File: src/rtl/affinex_pkg.sv
// affinex_pkg: shared widths and saturation limits for the affine datapath
package affinex_pkg;
    localparam int DEF_WIDTH = 16;
    localparam int DEF_FRAC  = 8;
    localparam int ACC_W     = 2*DEF_WIDTH+2;
    function automatic longint sat_max(int w);
        return (longint'(1) <<< (w-1)) - 1;
    endfunction
    function automatic longint sat_min(int w);
        return -(longint'(1) <<< (w-1));
    endfunction
    localparam longint SAT_MAX = sat_max(DEF_WIDTH);
    localparam longint SAT_MIN = sat_min(DEF_WIDTH);
endpackage

File: src/rtl/affine_accum_sat_round.sv
// sat_round: round half up, rescale by FRAC and clip a wide total to WIDTH bits
module sat_round
    import affinex_pkg::*;
#(
    parameter int WIDTH = DEF_WIDTH,
    parameter int FRAC  = DEF_FRAC
) (
    input  logic [2*WIDTH+1:0] i_total,
    output logic [WIDTH-1:0]   o_result,
    output logic               o_clip
);
    localparam int AW = 2*WIDTH+2;
    localparam logic signed [AW-1:0] HALF = (FRAC > 0) ? AW'(longint'(1) <<< (FRAC > 0 ? FRAC-1 : 0)) : '0;
    localparam logic signed [AW-1:0] MAXV = AW'(sat_max(WIDTH));
    localparam logic signed [AW-1:0] MINV = AW'(sat_min(WIDTH));
    logic signed [AW-1:0] w_shift;
    logic                 w_hi;
    logic                 w_lo;
    assign w_shift  = ($signed(i_total) + HALF) >>> FRAC;
    assign w_hi     = w_shift > MAXV;
    assign w_lo     = w_shift < MINV;
    assign o_clip   = w_hi || w_lo;
    assign o_result = w_hi ? MAXV[WIDTH-1:0] : w_lo ? MINV[WIDTH-1:0] : w_shift[WIDTH-1:0];
endmodule

File: src/rtl/affine_accum.sv
// affine_accum: sums TERMS products plus offset, rounds/saturates, emits via valid/ready
module affine_accum
    import affinex_pkg::*;
#(
    parameter int WIDTH = DEF_WIDTH,
    parameter int FRAC  = DEF_FRAC,
    parameter int TERMS = 2
) (
    input  logic               clk,
    input  logic               rst_n,
    input  logic               i_clear,
    input  logic [2*WIDTH-1:0] i_prod,
    input  logic               i_prod_valid,
    input  logic [WIDTH-1:0]   i_offset,
    output logic               o_accept,
    output logic [WIDTH-1:0]   o_out,
    output logic               o_out_valid,
    input  logic               i_out_ready,
    output logic               o_busy,
    output logic               o_sat,
    output logic               o_err
);
    localparam int AW = 2*WIDTH+2;
    localparam int CW = (TERMS > 1) ? $clog2(TERMS) : 1;
    localparam logic [CW-1:0] LAST = CW'(TERMS-1);
    logic signed [AW-1:0] r_acc;
    logic signed [AW-1:0] w_prod;
    logic signed [AW-1:0] w_total;
    logic [CW-1:0]        r_count;
    logic [WIDTH-1:0]     r_out;
    logic [WIDTH-1:0]     w_res;
    logic                 r_out_valid;
    logic                 r_sat;
    logic                 r_err;
    logic                 w_clip;
    logic                 w_last;
    logic                 w_take;
    assign w_last      = r_count == LAST;
    // only a final product needs the output register, so only it can be refused
    assign o_accept    = !(r_out_valid && !i_out_ready && w_last);
    assign w_take      = i_prod_valid && o_accept;
    assign w_prod      = AW'($signed(i_prod));
    assign w_total     = r_acc + w_prod + (AW'($signed(i_offset)) <<< FRAC);
    assign o_out       = r_out;
    assign o_out_valid = r_out_valid;
    assign o_busy      = r_count != '0;
    assign o_sat       = r_sat;
    assign o_err       = r_err;
    sat_round #(.WIDTH(WIDTH), .FRAC(FRAC)) u_sat (
        .i_total  (w_total),
        .o_result (w_res),
        .o_clip   (w_clip)
    );
    always_ff @(posedge clk or negedge rst_n) begin
        if (!rst_n) begin
            r_acc       <= '0;
            r_count     <= '0;
            r_out       <= '0;
            r_out_valid <= 1'b0;
            r_sat       <= 1'b0;
            r_err       <= 1'b0;
        end else if (i_clear) begin
            r_acc       <= '0;
            r_count     <= '0;
            r_out       <= '0;
            r_out_valid <= 1'b0;
            r_sat       <= 1'b0;
            r_err       <= 1'b0;
        end else begin
            if (r_out_valid && i_out_ready) r_out_valid <= 1'b0;
            if (i_prod_valid && !o_accept) r_err <= 1'b1;
            if (w_take && w_last) begin
                r_out       <= w_res;
                r_out_valid <= 1'b1;
                r_sat       <= r_sat || w_clip;
                r_acc       <= '0;
                r_count     <= '0;
            end else if (w_take) begin
                r_acc   <= r_acc + w_prod;
                r_count <= r_count + 1'b1;
            end
        end
    end
endmodule

File: config.mk
export PLATFORM = asap7
export DESIGN_NAME = affine_accum
export DESIGN_NICKNAME = d
export VERILOG_FILES = /design/src/rtl/affinex_pkg.sv /design/src/rtl/affine_accum_sat_round.sv /design/src/rtl/affine_accum.sv
export SDC_FILE = /design/constraint.sdc
export NUM_CORES = 1
export LEC_CHECK = 0
export BUFFER_PORTS_ARGS = -buffer_cell BUFx4_ASAP7_75t_R
export CORE_ASPECT_RATIO = 0.75
export CORE_MARGIN = 1.5
export CORE_UTILIZATION = 35
export CORNER = BC
export CTS_CLUSTER_DIAMETER = 25
export DETAILED_ROUTE_END_ITERATION = 6
export PLACE_DENSITY = 0.6
export SYNTH_ARGS = -nofsm -noshare
export SYNTH_HDL_FRONTEND = slang
export SYNTH_SLANG_ARGS = --single-unit
File: constraint.sdc
# times in ps, capacitances in fF
create_clock -name clk -period 500 [get_ports clk]
set_input_delay 75 -clock clk [delete_from_list [all_inputs] [get_ports clk]]
set_output_delay 75 -clock clk [all_outputs]
set_load 1 [all_outputs]
==> impl_metrics.tcl, run 1 <==
set metrics [dict create \
    whs_ps 40.4 \
    layout_min_cycle_time_ps 511 \
    drt_pass1_iterations 4 \
    ys_ff_latch 54 \
    clkPwrFrac_pct 9.4 \
    switchingPower_mw 0.536 \
    final_common_cell "BUFx3" \
    report.final.hold_viol_count 0 \
    ys_warn_count 1 \
    grt_pass1_wl_um 4990 \
    gp_congestion 0.577 \
    clk_latency_ps 42 \
    cp_slowest_cell "DFFASRHQNx1" \
    finish.utilization_pct 45.5 \
    cts_root_buf "BUFx8" \
    drtIter0Drc 209 \
    synthesis.area_um2 119 \
    synthCells 949 \
    violations "setup timing" \
    io_buffers 73 \
    pwr-share-seq_pct 11.4 \
    wl_m3_um 1380 \
    reg2regPathDepth 24 \
    synth_area_per_cell_um2 0.126 \
    path_cells "INVx1, AND2x4, FAx1, INVx1, MAJx2, MAJx2, AO21x2, XNOR2x2, INVx2, FAx1, INVx1, NAND2x1, AO221x1, OAI21x1, OA31x2, AO31x2, AO221x1, AO22x2, OR2x2, XNOR2x2, AND4x1, AND4x2, AND3x1, OA31x2" \
    grt-ovfl-total 0 \
    switching_share_pct 42.0 \
    fin_worst_skew_ps 4.03 \
    cp.required_ps 528 \
    cell_internal_pwr_mw 0.738 \
    endpoint_kind "flip-flop" \
    peakVddDrop_v 0.00244 \
    drv_slew 0 \
    chipWidth_um 24.3 \
    clkTransAtPathRegs_ps 19 \
    startpoint_type "flip-flop" \
    numCtsBuffers 5 \
    status "finished, violations left" \
    hp-class "reg -> reg" \
    die_h_um 19.0 \
    start_util_pct 35.8 \
    drive_gt1_share_pct 53.3 \
    period_share_pct 102 \
    placed_area_um2 149 \
    power_leakage_nw 101 \
    grt_start_max_net_pins 55 \
    synthToLayoutAreaGrowth_pct 27.0 \
    ant_nets 0 \
    grt_setup_unrepaired "true" \
    cp-endpoint "o_out[14]$_DFFE_PN0P_" \
    hpwlAfterDp_um 2690 \
    power_frac_comb_pct 79.3 \
    p_per_area_nw_per_um2 8410 \
    post_drt_wl_per_cell_um 2.33 \
    nNetsFinal 1332 \
    cap_viol_max_count 0 \
    io_pins 74 \
    fin_area_um2 152 \
    die_area_um2 462 \
    coreArea_um2 333 \
    drc 0 \
    cp_common_cell "INVx1" \
    top_layer_used "M5" \
    wl_m4_um 318 \
    seq_area_frac_synth_pct 17.2 \
    slew_headroom_pct 50.7 \
    synth_cell_type_count 48 \
    num_rows 58 \
    rr_startpoint "r_acc[0]$_DFFE_PN0P_" \
    cp-startpoint "r_acc[0]$_DFFE_PN0P_" \
    cp_max_fo 8 \
    synthFlopType "DFFASRHQNx1" \
    path_depth 24 \
    cts_buffer_depth 2 \
    path_buf_inv 4 \
    track_usage_pct 8.31 \
    clock-sinks 54 \
    avgViaCountPerCell 7.65 \
    worst_slew_pin_slew_ps 158 \
    setup_viol 16 \
    nFillCells 1777 \
    worst-setup-path-type "reg -> reg" \
    final_cell_mix "221 x BUFx3, 91 x AND2x2, 79 x INVx1, 73 x BUFx4, 70 x XNOR2x2" \
    totalWireLength_um 3250 \
    worstReg2RegEnd "o_out[14]$_DFFE_PN0P_" \
    fmax_ghz 1.96 \
    vias 10700 \
    cts_htree_levels 2 \
    wl_m2_um 1450 \
    cts_tree "done" \
    postSynth.asyncResetShare_pct 100 \
    layout_setup_ws_ps -11.4 \
    dp_slack_ps -51.4 \
    grt_pass1_vias 9438 \
    antennaDiodeCount 0 \
    worstPathArrival_ps 540 \
    rrSetupSlack_ps -11 \
    crit_family "compound AO/OA/AOI/OAI gates" \
    max_stage_delay_ps 45 \
]
==> through the flow <==
stage | power, mW | instances | setup TNS (ps)
final | 1.27 | 1394 | -114
after global routing | 1.32 | 1394 | -323
after CTS | 1.27 | 1393 | -78.1
after global placement | 1.13 | 1376 | -710
after floorplan | 0.845 | 1002 | -582
after detailed placement | 1.14 | 1376 | -775
==> how the worst min path moves through the flow <==
stage / to / slack, ps / startpoint / depth (start not counted)
finish: r_acc[33]$_DFFE_PN0P_ / 40 / r_acc[33]$_DFFE_PN0P_ / 1
global route: r_acc[33]$_DFFE_PN0P_ / 42 / r_acc[33]$_DFFE_PN0P_ / 1
CTS: r_acc[33]$_DFFE_PN0P_ / 40 / r_acc[33]$_DFFE_PN0P_ / 1
detailed placement: r_acc[33]$_DFFE_PN0P_ / 40 / r_acc[33]$_DFFE_PN0P_ / 1
global placement: r_acc[33]$_DFFE_PN0P_ / 40 / r_acc[33]$_DFFE_PN0P_ / 1
floorplan: r_acc[33]$_DFFE_PN0P_ / 39 / r_acc[33]$_DFFE_PN0P_ / 1
==> layer usage <==
metal | vias up | global-route usage [%]
M1 | 4118 | -
M5 | 0 | 1.83
M2 | 5952 | 22.7
M4 | 71 | 1.96
M7 | - | 0
M6 | 0 | 0
M3 | 527 | 14.3
==> sequential cells by signal (all words and copies together) (netlist names) <==
| signal | count |
|---|---|
| o_busy | 1 |
| o_err | 1 |
| o_out | 16 |
| o_out_valid | 1 |
| o_sat | 1 |
| r_acc | 34 |
==> Yosys cell counts (all sizes together) (34+ instances only) <==
library cell	instances	area share, %
AND3	64	4.7
INV	83	3.1
AO32	43	4.2
AND2	93	6.9
OR2	39	2.9
XNOR2	74	10
OA21	48	4.1
AO21	58	4.3
NAND2	37	2.7
DFFASRHQN	54	17
BUF	34	2.4
==> worst register-to-register path, stage by stage, from the launching register on <==
cell and delay (ps):
DFFASRHQNx1 45, INVx1 12, AND2x4 17, FAx1 19, INVx1 11, MAJx2 22
MAJx2 23, AO21x2 20, XNOR2x2 23, INVx2 8, FAx1 20, INVx1 13
NAND2x1 9, AO221x1 20, OAI21x1 9, OA31x2 19, AO31x2 18, AO221x1 23
AO22x2 25, OR2x2 19, XNOR2x2 21, AND4x1 25, AND4x2 37, AND3x1 23
OA31x2 20
==> power by group through the flow <==
stage	logic (mW)	registers [mW]	clock network, mW
floorplan	0.697	0.148	0
global placement	0.987	0.148	0
detailed placement	0.993	0.148	0
CTS	1.01	0.145	0.122
global route	1.05	0.146	0.128
finish	1.01	0.145	0.119
==> what timing repair did <==
item	4_1_cts	5_1_grt
cloned	1	0
gates resized for setup	1	0
pin swaps	9	7
setup endpoints to repair	15	16
hold buffers	0	0
setup buffers	8	1
==> kinds of logic after synthesis <==
kind of cell	synth area share (%)
flip-flops	17.2
AND/OR/NAND/NOR	26.7
buffers and inverters	5.49
XOR/XNOR	13.6
adder cells (fa/ha/maj)	2.98
other	0.0367
AO/OA/AOI/OAI	34.0
==> area by class of cell <==
class | instances | area, um^2 | share of cell area (%)
repair buffers | 301 | 27.8 | 18.3
well taps | 116 | 3.38 | 2.23
inverters | 83 | 3.69 | 2.43
clock buffers | 5 | 0.875 | 0.577
clock inverters | 3 | 0.554 | 0.365
tie cells | 54 | 2.36 | 1.56
multi-input cells | 778 | 92.5 | 61.0
flip-flops and latches | 54 | 20.5 | 13.5
Power figures use the tool's default switching activity.
==> run 2: changes to the inputs <==
Settings changed: ABC_CLOCK_PERIOD_IN_PS set to 500, BUFFER_PORTS_ARGS -buffer_cell BUFx4_ASAP7_75t_R to not set, CTS_CLUSTER_SIZE set to 30, DONT_BUFFER_PORTS set to 1, PLACE_DENSITY 0.6 to 0.58.
==> impl_metrics.tcl, run 2 (synthesized netlist as in run 1, its figures left out) <==
set metrics [dict create \
    status "finished, violations left" \
    violations "setup timing" \
    slew_headroom_pct 49.2 \
    grt_start_max_net_pins 55 \
    grt_util_m2_pct 21.5 \
    nNetsFinal 1172 \
    totalWireLength_um 3140 \
    whs_ps 13.2 \
    worstPathArrival_ps 544 \
    cts_tree "done" \
    cts_root_buf "BUFx8" \
    endpoint_kind "flip-flop" \
    avgViaCountPerCell 8.09 \
    grtUsagem4_pct 2.87 \
    cp_slowest_cell "DFFASRHQNx1" \
    post_drt_wl_per_cell_um 2.54 \
    nFillCells 1724 \
    ant_nets 0 \
    layout_min_cycle_time_ps 516 \
    p_per_area_nw_per_um2 8620 \
    grt_pass1_wl_um 4750 \
    grt_setup_unrepaired "true" \
    wl_m2_um 1370 \
    drv_slew 0 \
    period_share_pct 103 \
    peakVddDrop_v 0.00239 \
    fin_area_um2 137 \
    setup_viol 15 \
    coreArea_um2 333 \
    largest_register "r_acc" \
    grt_pass1_vias 8596 \
    drc 0 \
    clkTransAtPathRegs_ps 20 \
    wl_m4_um 378 \
    clock-sinks 54 \
    worst-setup-path-type "reg -> reg" \
    cp_max_fo 11 \
    final_cell_mix "134 x BUFx3, 91 x AND2x2, 79 x INVx1, 70 x XNOR2x2, 64 x AND3x1" \
    multi_input_comb_area_um2 92.3 \
    seqCellArea_um2 20.5 \
    io_buffers 0 \
    path_buf_inv 5 \
    final_common_cell "BUFx3" \
    worst_slew_pin_slew_ps 163 \
    holdBufCountCts 0 \
    cp_common_cell "INVx1" \
    report.power.total_mw 1.18 \
    chipWidth_um 24.3 \
    grt-busiest-layer "M2" \
    largest_reg_flops 34 \
    drive_gt1_share_pct 46.6 \
    cts_htree_levels 2 \
    max_stage_delay_ps 46 \
    m3_usage_pct 13.1 \
    die_area_um2 462 \
    finish.utilization_pct 41.0 \
    synthToLayoutAreaGrowth_pct 14.6 \
    clk_latency_ps 42 \
    numCtsBuffers 5 \
    fmax_ghz 1.94 \
    crit_family "compound AO/OA/AOI/OAI gates" \
    grt-ovfl-total 0 \
    track_usage_pct 8.02 \
    power_leakage_nw 88.3 \
    report.final.hold_viol_count 0 \
    num_rows 58 \
    drt_pass1_iterations 4 \
    start_util_pct 35.8 \
    hpwlAfterDp_um 2580 \
    gp_congestion 0.581 \
    cp.required_ps 528 \
    fin_worst_skew_ps 3.48 \
    vias 9986 \
    io_pins 74 \
    die_h_um 19.0 \
    startpoint_type "flip-flop" \
    hp-class "in -> async" \
    cap_viol_max_count 0 \
    wl_m3_um 1250 \
    placed_area_um2 135 \
    cts_buffer_depth 2 \
    drtIter0Drc 272 \
    layout_setup_ws_ps -16.3 \
    antennaDiodeCount 0 \
]
-- run 2: cell types whose count changed in the layout (fill, tap and decap cells not counted), sizes merged --
cell     previous run  this run
AND4               21        20
BUF               306       147
INV                85        84
CKINVDC             1         2
-- run 2: worst paths after layout --
check | start | endpoint | slack (ps) | cells after the start
max | r_acc[0]$_DFFE_PN0P_ | o_out[14]$_DFFE_PN0P_ | -16 | 25
min in group clk | i_clear | o_err$_DFFE_PN0P_ | 26 | 1
min | rst_n | o_out[3]$_DFFE_PN0P_ | 13 | 0
max in group asynchronous | rst_n | r_acc[19]$_DFFE_PN0P_ | 460 | 0
max reg2reg | r_acc[0]$_DFFE_PN0P_ | o_out[14]$_DFFE_PN0P_ | -16 | 25
min reg2reg | r_acc[33]$_DFFE_PN0P_ | r_acc[33]$_DFFE_PN0P_ | 41 | 1
-- run 2: power by group --
| group | internal, mW | switching [mW] | total [mW] |
|---|---|---|---|
| sequential | 0.131 | 0.0145 | 0.145 |
| combinational | 0.493 | 0.420 | 0.913 |
| clock | 0.0512 | 0.0689 | 0.120 |
| total | 0.675 | 0.503 | 1.18 |
-- run 2: layer usage --
layer  part of all wire [%]  up-vias
M2                       44     5584
M6                        0        2
M5                      4.2        4
M1                        -     3795
M3                       40      535
M7                    0.096        -
M4                       12       66
-- run 2: area by class of cell --
class / count / area share (%)
clock buffer: 5 / 0.640
clock inverter: 3 / 0.544
inverter: 83 / 2.70
multi-input combinational: 777 / 67.5
sequential: 54 / 15.0
tap: 116 / 2.47
tie: 54 / 1.73
timing repair buffer: 142 / 9.43
-- run 2: metrics by stage --
stage          cells  setup slack [ps]  TNS (ps)
6_report        1234             -16.3      -175
5_1_grt         1234             -26.4      -349
4_1_cts         1232             -10.5     -97.2
3_5_place_dp    1221             -33.6      -471
3_3_place_gp    1221             -30.5      -424
2_1_floorplan   1002             -42.2      -582
-- run 2: what timing repair did --
item | in CTS | in global routing
pin swaps | 1 | 3
resized for setup | 0 | 1
setup endpoints to repair | 16 | 16
setup buffers | 3 | 2
==> run 3: changes to the inputs <==
Settings changed: REMOVE_ABC_BUFFERS set to 1.
==> impl_metrics.tcl, run 3 (synthesized netlist as in run 1, its figures left out) <==
set metrics [dict create \
    drt_pass1_iterations 4 \
    start_util_pct 35.8 \
    layout_min_cycle_time_ps 519 \
    cts_buffer_depth 2 \
    slew_headroom_pct 46.7 \
    worstPathArrival_ps 548 \
    violations "setup timing" \
    startpoint_type "flip-flop" \
    vias 9993 \
    avgViaCountPerCell 8.12 \
    cts_htree_levels 2 \
    fin_area_um2 136 \
    drc 0 \
    placed_area_um2 134 \
    hpwlAfterDp_um 2540 \
    antennaDiodeCount 0 \
    path_cells "INVx1, AND2x2, FAx1, INVx1, MAJx2, MAJx2, AO21x1, XNOR2x2, INVx2, FAx1, INVx1, NAND2x1, AO221x1, OAI21x1, OA31x2, AO31x2, AO221x1, AO22x2, OR2x2, XNOR2x2, AND4x1, AND4x2, AND3x1, OA31x2" \
    worst_slew_pin_slew_ps 170 \
    crit_family "compound AO/OA/AOI/OAI gates" \
    hp-class "in -> async" \
    layout_setup_ws_ps -18.8 \
    nFillCells 1718 \
    grt_pass1_wl_um 4670 \
    finish.utilization_pct 40.8 \
    synthToLayoutAreaGrowth_pct 13.9 \
    numCtsBuffers 5 \
    largest_register "r_acc" \
    period_share_pct 104 \
    power_leakage_nw 87.7 \
    drive_gt1_share_pct 46.5 \
    fmax_ghz 1.93 \
    cp_common_cell "INVx1" \
    gp_congestion 0.570 \
    num_rows 58 \
    max_stage_delay_ps 48 \
    p_per_area_nw_per_um2 8590 \
    clkTransAtPathRegs_ps 19 \
    status "finished, violations left" \
    final_common_cell "BUFx3" \
    drtIter0Drc 256 \
    cts_root_buf "BUFx8" \
    grt_pass1_vias 8456 \
    ant_nets 0 \
    cp_max_fo 8 \
    holdBufCountCts 0 \
    report.final.hold_viol_count 0 \
    post_drt_wl_per_cell_um 2.55 \
    setup_viol 16 \
    totalWireLength_um 3140 \
    grt_start_max_net_pins 55 \
    fin_worst_skew_ps 4.14 \
    peakVddDrop_v 0.00221 \
    chipWidth_um 24.3 \
    drv_slew 0 \
    die_area_um2 462 \
    final_cell_mix "134 x BUFx3, 92 x AND2x2, 80 x INVx1, 70 x XNOR2x2, 64 x AND3x1" \
    worst-setup-path-type "reg -> reg" \
    io_buffers 0 \
    die_h_um 19.0 \
    path_buf_inv 4 \
    cp_slowest_cell "DFFASRHQNx1" \
    grt_setup_unrepaired "true" \
    io_pins 74 \
    track_usage_pct 7.89 \
    cp.required_ps 529 \
    grt-ovfl-total 0 \
    nNetsFinal 1169 \
    endpoint_kind "flip-flop" \
    coreArea_um2 333 \
    clk_latency_ps 43 \
    cts_tree "done" \
    largest_reg_flops 34 \
    cap_viol_max_count 0 \
    clock-sinks 54 \
]
-- run 3: cell count changes in the layout (fill, tap and decap cells not counted), sizes merged --
cell	change
BUF	-4
AND4	+1
CKINVDC	-1
INV	+1
-- run 3: cell type report --
| type | instances | area [um^2] | share of cell area [%] |
|---|---|---|---|
| multi-input combinational | 778 | 92.4 | 68.0 |
| sequential | 54 | 20.5 | 15.1 |
| timing repair buffer | 138 | 12.2 | 9.00 |
| inverter | 83 | 3.67 | 2.70 |
| tap | 116 | 3.38 | 2.49 |
| tie | 54 | 2.36 | 1.74 |
| clock buffer | 5 | 0.875 | 0.643 |
| clock inverter | 3 | 0.554 | 0.408 |
-- run 3: metal layers --
metal / global-route usage, % / vias up / wire length (um)
M7: 0 / - / 0
M6: 0 / 0 / 1
M5: 2.06 / 2 / 124
M4: 2.33 / 67 / 358
M3: 12.9 / 598 / 1260
M2: 21.7 / 5535 / 1400
M1: - / 3791 / -
-- run 3: final timing paths --
path,startpoint,endpoint,slack [ps],depth (start not counted)
setup / recovery,r_acc[0]$_DFFE_PN0P_,o_out[4]$_DFFE_PN0P_,-19,24
setup reg to reg,r_acc[0]$_DFFE_PN0P_,o_out[4]$_DFFE_PN0P_,-19,24
hold reg to reg,r_acc[33]$_DFFE_PN0P_,r_acc[33]$_DFFE_PN0P_,41,1
hold / removal,rst_n,r_acc[23]$_DFFE_PN0P_,19,0
max in group asynchronous,rst_n,o_out[2]$_DFFE_PN0P_,446,0
min in group clk,i_clear,o_err$_DFFE_PN0P_,26,1
-- run 3: worst register-to-register path, stage by stage, from the launching register on --
cell and delay [ps]:
DFFASRHQNx1 48, INVx1 12, AND2x2 18, FAx1 19
INVx1 11, MAJx2 22, MAJx2 21, AO21x1 18
XNOR2x2 24, INVx2 8, FAx1 21, INVx1 13
NAND2x1 9, AO221x1 21, OAI21x1 10, OA31x2 19
AO31x2 17, AO221x1 23, AO22x2 25, OR2x2 18
XNOR2x2 21, AND4x1 26, AND4x2 38, AND3x1 25
OA31x2 20
-- run 3: power by group --
part	total (mW)	internal [mW]	switching, mW
Combinational	0.902	0.484	0.417
Clock	0.120	0.0514	0.0685
Sequential	0.146	0.131	0.0147
Total	1.17	0.667	0.501
-- run 3: per-stage QoR --
stage / worst slack, ps / total power, mW / std cells / setup TNS, ps / hold slack, ps
6_report: -18.8 / 1.17 / 1231 / -217 / 19.0
5_1_grt: -30.7 / 1.21 / 1231 / -416 / 16.1
4_1_cts: -14.9 / 1.16 / 1226 / -174 / 16.4
3_5_place_dp: -43.3 / 1.03 / 1212 / -648 / 40.0
3_3_place_gp: -37.6 / 1.03 / 1212 / -556 / 40.2
2_1_floorplan: -81.6 / 0.822 / 968 / -1192 / 38.7
-- run 3: timing repair --
action / CTS / global route
pin swaps: 25 / 11
resized for setup: 4 / 0
setup endpoints to repair: 16 / 17
setup buffers: 5 / 4
endpoints found under the hold margin: 0 / 0
gates cloned: 1 / 1
